**src/rtl/fsab_arbiter.sv**
```systemverilog
// Two-client FSAB request arbiter: per-client beat FIFOs merged onto one fsabo stream,
// write bursts kept atomic. Define FSAB_ARB_FIXED_PRIO_EN for fixed client-0-first priority.
module fsab_arbiter #(
  parameter int FIFO_DEPTH   = 8,
  parameter int FIFO_AW      = 3,
  parameter int DOWN_CREDITS = 16,
  parameter int CRED_W       = 5,
  parameter int FSAB_REQ_HI  = 0,
  parameter int FSAB_DID_HI  = 3,
  parameter int FSAB_ADDR_HI = 30,
  parameter int FSAB_LEN_HI  = 3,
  parameter int DATA_HI      = 63,
  parameter int MASK_HI      = 7
) (
  input  logic                  clk,
  input  logic                  Nrst,
  input  logic                  c0_fsabo_valid,
  input  logic [FSAB_REQ_HI:0]  c0_fsabo_mode,
  input  logic [FSAB_DID_HI:0]  c0_fsabo_did,
  input  logic [FSAB_DID_HI:0]  c0_fsabo_subdid,
  input  logic [FSAB_ADDR_HI:0] c0_fsabo_addr,
  input  logic [FSAB_LEN_HI:0]  c0_fsabo_len,
  input  logic [DATA_HI:0]      c0_fsabo_data,
  input  logic [MASK_HI:0]      c0_fsabo_mask,
  output logic                  c0_fsabo_credit,
  input  logic                  c1_fsabo_valid,
  input  logic [FSAB_REQ_HI:0]  c1_fsabo_mode,
  input  logic [FSAB_DID_HI:0]  c1_fsabo_did,
  input  logic [FSAB_DID_HI:0]  c1_fsabo_subdid,
  input  logic [FSAB_ADDR_HI:0] c1_fsabo_addr,
  input  logic [FSAB_LEN_HI:0]  c1_fsabo_len,
  input  logic [DATA_HI:0]      c1_fsabo_data,
  input  logic [MASK_HI:0]      c1_fsabo_mask,
  output logic                  c1_fsabo_credit,
  output logic                  fsabo_valid,
  output logic [FSAB_REQ_HI:0]  fsabo_mode,
  output logic [FSAB_DID_HI:0]  fsabo_did,
  output logic [FSAB_DID_HI:0]  fsabo_subdid,
  output logic [FSAB_ADDR_HI:0] fsabo_addr,
  output logic [FSAB_LEN_HI:0]  fsabo_len,
  output logic [DATA_HI:0]      fsabo_data,
  output logic [MASK_HI:0]      fsabo_mask,
  input  logic                  fsabi_credit
);

  localparam logic [FSAB_REQ_HI:0] FSAB_WRITE = 1;
  localparam logic [FSAB_LEN_HI:0] LEN_ONE    = 1;
  localparam logic [CRED_W-1:0]    CRED_MAX   = CRED_W'(DOWN_CREDITS);

  typedef struct packed {
    logic [FSAB_REQ_HI:0]  mode;
    logic [FSAB_DID_HI:0]  did;
    logic [FSAB_DID_HI:0]  subdid;
    logic [FSAB_ADDR_HI:0] addr;
    logic [FSAB_LEN_HI:0]  len;
    logic [DATA_HI:0]      data;
    logic [MASK_HI:0]      mask;
  } beat_t;

  typedef enum logic {IDLE, BURST} state_t;

  beat_t               fifo_mem [2][FIFO_DEPTH];
  logic [FIFO_AW:0]    wr_ptr [2];
  logic [FIFO_AW:0]    rd_ptr [2];
  beat_t               in_beat [2];
  beat_t               head [2];
  logic [1:0]          in_vld, empty, full, push, pop;

  state_t              state, state_n;
  logic                gnt, gnt_n, sel, issue, have_cred;
  logic [1:0]          eligible;
  logic [FSAB_LEN_HI:0] remain, remain_n;
  logic [CRED_W-1:0]   down_cred, down_cred_n;
`ifndef FSAB_ARB_FIXED_PRIO_EN
  logic                rr_last, rr_last_n;
`endif

  beat_t               out_beat_p1;
  logic                vld_p1;
  logic [1:0]          pop_p1, cred_p2;

  assign in_vld     = {c1_fsabo_valid, c0_fsabo_valid};
  assign in_beat[0] = {c0_fsabo_mode, c0_fsabo_did, c0_fsabo_subdid, c0_fsabo_addr,
                       c0_fsabo_len, c0_fsabo_data, c0_fsabo_mask};
  assign in_beat[1] = {c1_fsabo_mode, c1_fsabo_did, c1_fsabo_subdid, c1_fsabo_addr,
                       c1_fsabo_len, c1_fsabo_data, c1_fsabo_mask};

  // Extra pointer bit distinguishes full from empty when the indices match.
  always_comb begin
    for (int i = 0; i < 2; i++) begin
      empty[i] = (wr_ptr[i] == rd_ptr[i]);
      full[i]  = (wr_ptr[i][FIFO_AW] != rd_ptr[i][FIFO_AW]) &&
                 (wr_ptr[i][FIFO_AW-1:0] == rd_ptr[i][FIFO_AW-1:0]);
      head[i]  = fifo_mem[i][rd_ptr[i][FIFO_AW-1:0]];
    end
  end

  // A pop on the same edge frees a slot, so a push into a full FIFO is still accepted.
  assign push = in_vld & (~full | pop);

  always_ff @(posedge clk) begin
    for (int i = 0; i < 2; i++) begin
      if (push[i]) fifo_mem[i][wr_ptr[i][FIFO_AW-1:0]] <= in_beat[i];
    end
  end

  always_ff @(posedge clk) begin
    if (!Nrst) begin
      for (int i = 0; i < 2; i++) begin
        wr_ptr[i] <= '0;
        rd_ptr[i] <= '0;
      end
    end else begin
      for (int i = 0; i < 2; i++) begin
        if (push[i]) wr_ptr[i] <= wr_ptr[i] + 1'b1;
        if (pop[i])  rd_ptr[i] <= rd_ptr[i] + 1'b1;
      end
    end
  end

  assign have_cred = (down_cred != '0);

  always_comb begin
    state_n  = state;
    gnt_n    = gnt;
    remain_n = remain;
    sel      = gnt;
    issue    = 1'b0;
    pop      = '0;
    eligible = ~empty & {2{have_cred}};
`ifndef FSAB_ARB_FIXED_PRIO_EN
    rr_last_n = rr_last;
`endif
    case (state)
      IDLE: begin
`ifdef FSAB_ARB_FIXED_PRIO_EN
        sel = !eligible[0];
`else
        if (&eligible) sel = ~rr_last;
        else           sel = !eligible[0];
`endif
        issue = |eligible;
        if (issue) begin
`ifndef FSAB_ARB_FIXED_PRIO_EN
          rr_last_n = sel;
`endif
          // len 0 and 1 writes are single-beat packets, like reads.
          if (head[sel].mode == FSAB_WRITE && head[sel].len > LEN_ONE) begin
            state_n  = BURST;
            gnt_n    = sel;
            remain_n = head[sel].len - LEN_ONE;
          end
        end
      end
      BURST: begin
        sel   = gnt;
        issue = !empty[gnt] && have_cred;
        if (issue) begin
          remain_n = remain - LEN_ONE;
          if (remain == LEN_ONE) state_n = IDLE;
        end
      end
      default: state_n = IDLE;
    endcase
    if (issue) pop[sel] = 1'b1;
  end

  // Returned credits above the reset grant are ignored.
  always_comb begin
    down_cred_n = down_cred;
    if (issue && !fsabi_credit)
      down_cred_n = down_cred - 1'b1;
    else if (!issue && fsabi_credit && down_cred != CRED_MAX)
      down_cred_n = down_cred + 1'b1;
  end

  // Control stage: FSM, credits, valid and credit-return pipeline
  always_ff @(posedge clk) begin
    if (!Nrst) begin
      state     <= IDLE;
      gnt       <= 1'b0;
      remain    <= '0;
      down_cred <= CRED_MAX;
      vld_p1    <= 1'b0;
      pop_p1    <= '0;
      cred_p2   <= '0;
`ifndef FSAB_ARB_FIXED_PRIO_EN
      rr_last   <= 1'b1;
`endif
    end else begin
      state     <= state_n;
      gnt       <= gnt_n;
      remain    <= remain_n;
      down_cred <= down_cred_n;
      vld_p1    <= issue;
      pop_p1    <= pop;
      cred_p2   <= pop_p1;
`ifndef FSAB_ARB_FIXED_PRIO_EN
      rr_last   <= rr_last_n;
`endif
    end
  end

  // Output data stage: holds the last issued beat while valid is low
  always_ff @(posedge clk) begin
    if (!Nrst)      out_beat_p1 <= '0;
    else if (issue) out_beat_p1 <= head[sel];
  end

  assign fsabo_valid     = vld_p1;
  assign fsabo_mode      = out_beat_p1.mode;
  assign fsabo_did       = out_beat_p1.did;
  assign fsabo_subdid    = out_beat_p1.subdid;
  assign fsabo_addr      = out_beat_p1.addr;
  assign fsabo_len       = out_beat_p1.len;
  assign fsabo_data      = out_beat_p1.data;
  assign fsabo_mask      = out_beat_p1.mask;
  assign c0_fsabo_credit = cred_p2[0];
  assign c1_fsabo_credit = cred_p2[1];

endmodule
```
**config.mk**
```make
export PLATFORM = asap7
export DESIGN_NAME = fsab_arbiter
export DESIGN_NICKNAME = d
export VERILOG_FILES = /design/src/rtl/fsab_arbiter.sv
export SDC_FILE = /design/constraint.sdc
export NUM_CORES = 2
export LEC_CHECK = 0
export BUFFER_PORTS_ARGS = -buffer_cell BUFx4_ASAP7_75t_R
export CAP_MARGIN = 20
export CORE_MARGIN = 1
export CORE_UTILIZATION = 65
export CORNER = TC
export DETAILED_ROUTE_END_ITERATION = 7
export GPL_ROUTABILITY_DRIVEN = 1
export PLACE_DENSITY = 0.84
export SETUP_SLACK_MARGIN = 50.0
export SYNTH_ARGS = -nofsm -noshare
export SYNTH_HDL_FRONTEND = slang
export SYNTH_SLANG_ARGS = --single-unit
```
**constraint.sdc**
```tcl
# times in ps, capacitances in fF
create_clock -name clk -period 830 [get_ports clk]
set_clock_uncertainty 5 [all_clocks]
set_input_delay 166 -clock clk [delete_from_list [all_inputs] [get_ports clk]]
set_output_delay 166 -clock clk [all_outputs]
set_load 1 [all_outputs]
```
# --- Yosys cells after proc, flatten, opt, wreduce, memory -nomap -nowiden ---
# Memory sizes are Yosys's and may differ from the RTL's.
# Cells that the tools add are included.
totals:
  inputBits: 237
  register_bits: 133
  memories: 3
  wordCells: 142
  mem_bits_rw: 1872
  out_inout_bits: 119
memory_table:
  columns: ["memory", "depth", "word_bits", "read_ports", "rd_ports_with_merged_regs", "wr", "line", "text"]
  rows:
  - ["fifo_mem", 2, 928, 2, 0, 2, "62", "beat_t fifo_mem [2][FIFO_DEPTH];"]
  - ["rd_ptr", 2, 4, 2, 0, 2, "64", "logic [FIFO_AW:0] rd_ptr [2];"]
  - ["wr_ptr", 2, 4, 2, 0, 2, "63", "logic [FIFO_AW:0] wr_ptr [2];"]
op_classes:
  order_cmp: 12
  n_reduce_logical: 21
  n_mux: 55
  eq_ne: 11
  n_addsub: 8
  bitwise: 17
ops:
  columns: ["operator", "n"]
  rows:
  - ["928-bit 2-to-1 mux", 2]
  - ["116-bit 2-to-1 mux", 12]
  - ["116-bit binary-select mux with 3-bit select", 2]
  - ["116-bit demux with 3-bit select", 2]
  - ["4-bit 2-to-1 mux", 7]
  - ["1-bit 2-to-1 mux", 22]
  - ["4-bit by 1-bit adder with 4-bit output, second input constant", 4]
  - ["4-bit >= comparator, second input constant", 4]
  - ["3-bit NOT with 4-bit output", 4]
  - ["1-bit logical AND", 10]
  - ["5-bit 2-to-1 mux", 2]
  - ["4-bit == test", 2]
  - ["4-bit by 1-bit < comparator with 1-bit output, second input constant", 2]
  - ["4-bit case mux with 2 select lines", 1]
  - ["4-bit by 1-bit subtractor with 4-bit output, second input constant", 2]
  - ["3-bit == test", 2]
  - ["1-bit case mux with 2 select lines", 3]
  - ["3-bit AND reduction", 2]
  - ["5-bit by 1-bit adder with 5-bit output, second input constant", 1]
  - ["5-bit != test, second input constant", 1]
  - ["5-bit nonzero test", 1]
  - ["5-bit by 1-bit subtractor with 5-bit output, second input constant", 1]
  - ["2-bit bitwise AND", 2]
  - ["4-bit by 1-bit == test with 1-bit output, second input constant", 1]
  - ["other kinds (18)", 32]

# --- Longest topological paths before layout ---
depth:
  depth_word: 18
  mapped_depth: 14
  ltp_nobuf: 13

# --- Worst setup path after synthesis ---
# No wires, ideal clock.
synth_path:
  path_kind: "register -> register"
  from: "memory wr_ptr[0][2] in the netlist's numbering"
  to: "memory fifo_mem[0][1023] in the netlist's numbering"
  required_ps: 807.3
  synth_period_minus_slack_ps: 453.1
  setup_slack_ps: 376.9
  arrival_ps: 430.4
  setup_time_ps: 17.7
  path_buffers: 4
  path_stages_with_launch: 13
  cell_sequence: "DFFHQNx1 > XNOR2x2 > AND4x2 > OR3x1 > AND4x1 > BUFx3 > OR5x2 > NAND3x1 > OR3x1 > BUFx2 > BUFx2 > BUFx2 > AO21x2"
synth_lines:
  columns: ["element", "line"]
  rows:
  - ["from (decl)", "63"]
  - ["to (decl)", "62"]

==> flow_summary.ini <==
[grt]
grt_pass1_vias = 78700
grt_max_degree = 233
gr-total-overflow = 0
grt_pass1_wl_mm = 43.4
track_usage_pct = 15.3

[yosys]
synth_comb_area_leader = compound AO/OA/AOI/OAI gates
synth_nets = 10700
ys_dominant_reg_cell = DFFHQNx1
synth-compound-area-share_pct = 23.0
yosys-top-cells-count = 2005 x DFFHQNx1, 1853 x AO21x1, 1633 x NOR2x1
synth_fa_ha_area_share_pct = 0.0310
synth_top_area_share_pct = 44.4
yosys.area_share.simple_pct = 22.9
syn_area_um2 = 1320
synth-seq-cells = 2005
seq_area_frac_synth_pct = 44.4
ys_warn_count = 1
ys_top_cells_by_area = DFFHQNx1 44%, AO21x1 12%, NOR2x1 11%
synth_xor_area_share_pct = 0.306
yosysTopAreaCell = DFFHQNx1
synth_cell_type_count = 36
synthArstFlopShare_pct = 0
synth.most_common_cell = DFFHQNx1
synth_area_per_cell_um2 = 0.126
postSynthCellCount = 10500

[detailed_routing]
num_vias = 88700
drt-vias-per-instance = 8.31
wl_m3_mm = 13.0
drtIter0Drc = 2472
wl_m2_mm = 10.2
routedWlPerCell_um = 2.73
firstDrtPassIters = 5
dr_wl_m4_mm = 4.67
ant_nets = 0
wl_mm = 29.1
routed.top_layer = M6
remaining_drc_errors = 0

[run_status]
violations = max-slew violations
run_status = complete, but fails checks

[worst_setup_path]
arrival_ps = 766
cpPeakStageDelay_ps = 122
required_ps = 917
worstPathMaxFanout = 128
critical_path.slowest_cell = DFFHQNx3
endpoint_kind = register
start_kind = register
crit_type = reg2reg
crit_chain = XNOR2x1 -> AND4x2 -> OR3x1 -> AND4x1 -> OR5x2 -> AND3x2 -> AND3x1 -> BUFx6f -> NOR2x1 -> AO21x1

[floorplanning]
io_pins = 356
start_util_pct = 65.4
die_area_um2 = 2210
die_h_um = 47.0
num_rows = 166
fp.dieW_um = 47.0
coreArea_um2 = 2020

[place]
gp_congestion = 0.571
dp_hpwl_mm = 17.0
dpl-instance-area_um2 = 1300
port_buffers = 355

[cts]
cts.hold.buffers_added = 0
clkSinkCount = 2005
htree_num_levels = 3
cts_tree = built
clockRootBuffer = BUFx16f
cts_setup_buffers = 0
clock_latency_ps = 109
cts_buffers = 102
cts_resized = 0
clkTransAtPathRegs_ps = 17
clock_path_buffers = 3

[power]
leakagePower_nw = 1210
peakVddDrop_v = 0.00556
power_density_nw_per_um2 = 7940

[layout]
diodes = 0
multi_input_area_um2 = 610
regArea_um2 = 585
nFillCells = 9789
nets = 10400
design_area_um2 = 1360
synthToLayoutAreaGrowth_pct = 3.18
drive_above_1_share_pct = 19.5

[worst_hold_path]
min_path_type = reg2reg

[timing]
slew_headroom_pct = -40.4
tns_ps = 0
max_freq_mhz = 1470
finalCritPeriodShare_pct = 81.8
finalCriticalPeriod_ps = 679
worst_slew_pin_slew_ps = 449
hold_viol = 0
setup_viol = 0
final_max_slew_viol_count = 355
grt_setup_unrepaired = no

[job]
maxCapViolCount = 0
-- registers in the layout, indices dropped and copies added, names as in the netlist --
name	count
cred_p2	2
wr_ptr	8
fsabo_valid	1
fsabo_mode	1
gnt	1
down_cred	5
state	1
fsabo_mask	8
fsabo_subdid	4
rd_ptr	8
remain	4
rr_last	1
fsabo_did	4
pop_p1	2
fsabo_len	4
fifo_mem	1856
fsabo_data	64
fsabo_addr	31
-- power breakdown --
group / switching [mW] / internal, mW / total [mW]
Sequential: 0.542 / 4.10 / 4.65
Combinational: 1.73 / 1.95 / 3.68
Clock: 1.02 / 1.45 / 2.47
Total: 3.28 / 7.51 / 10.8
-- layout by cell type (no fill, tap or decap), types with 7 or more instances in the layout --
master / instances
BUFx4: 355
BUFx24: 107
INVx1: 1065
BUFx10: 34
BUFx2: 16
AO32x1: 128
AO21x1: 1853
AO21x2: 25
NAND2x1: 948
BUFx3: 32
AND4x1: 8
DFFHQNx1: 1999
OA211x2: 935
BUFx16f: 9
INVx5: 7
AND2x2: 259
INVx3: 13
OR3x1: 460
XNOR2x2: 18
BUFx4f: 15
OA21x2: 109
BUFx6f: 28
AND3x1: 125
NOR2x1: 1633
-- cells by family (layout without fill, tap and decap cells) --
group / after synthesis / in the layout
AO/OA/AOI/OAI: 3073 / 3073
XOR/XNOR: 25 / 25
adder cells (fa/ha/maj): 2 / 2
buffers and inverters: 1902 / 1697
flip-flops: 2005 / 2005
AND/OR/NAND/NOR: 3450 / 3450
-- worst paths after layout --
path | start | to | slack, ps | depth (start not counted)
worst max-delay path | rd_ptr[0][1] | fifo_mem[0][1624] | 151 | 10
worst min-delay path | pop_p1[1] | cred_p2[1] | 37 | 1
worst max register to register | rd_ptr[0][1] | fifo_mem[0][1624] | 151 | 10
worst min register to register | pop_p1[1] | cred_p2[1] | 37 | 1
-- critical path: cells and delay by family, from the launching register on --
kind,cells,cell delay (ps)
and+or+nand+nor,7,270
DFF,1,122
xor gates and xnor gates,1,44
AOI/OAI and AO/OA,1,31
buffers and inverters,1,52
-- through the flow --
stage               setup slack [ps]  cells  util, %  total power [mW]  hold WS (ps)
floorplan                        377  10500        -              7.81          43.9
global placement                 230  10500     64.6              8.30          44.4
detailed placement               224  10500     64.6              8.35          44.7
CTS                              222  10700     67.4              10.7          33.1
global route                     130  10700     67.5              11.1          43.2
finish                           151  10700     67.5              10.8          36.8
-- routing by layer --
metal,vias up,GRT usage [%]
M1,33900,-
M2,47800,36.5
M3,6449,29.0
M4,542,5.59
M5,10,3.97
M6,0,0.00558
M7,-,0
-- layout make-up --
class / instances / share of cell area, %
multi-input cells: 6550 / 44.8
clock buffers: 158 / 3.95
clock inverters: 30 / 0.256
flip-flops and latches: 2005 / 43.0
inverters: 1071 / 3.46
well taps: 416 / 0.892
repair buffers: 438 / 3.60
Note: power is estimated with default switching activity, not from simulation.
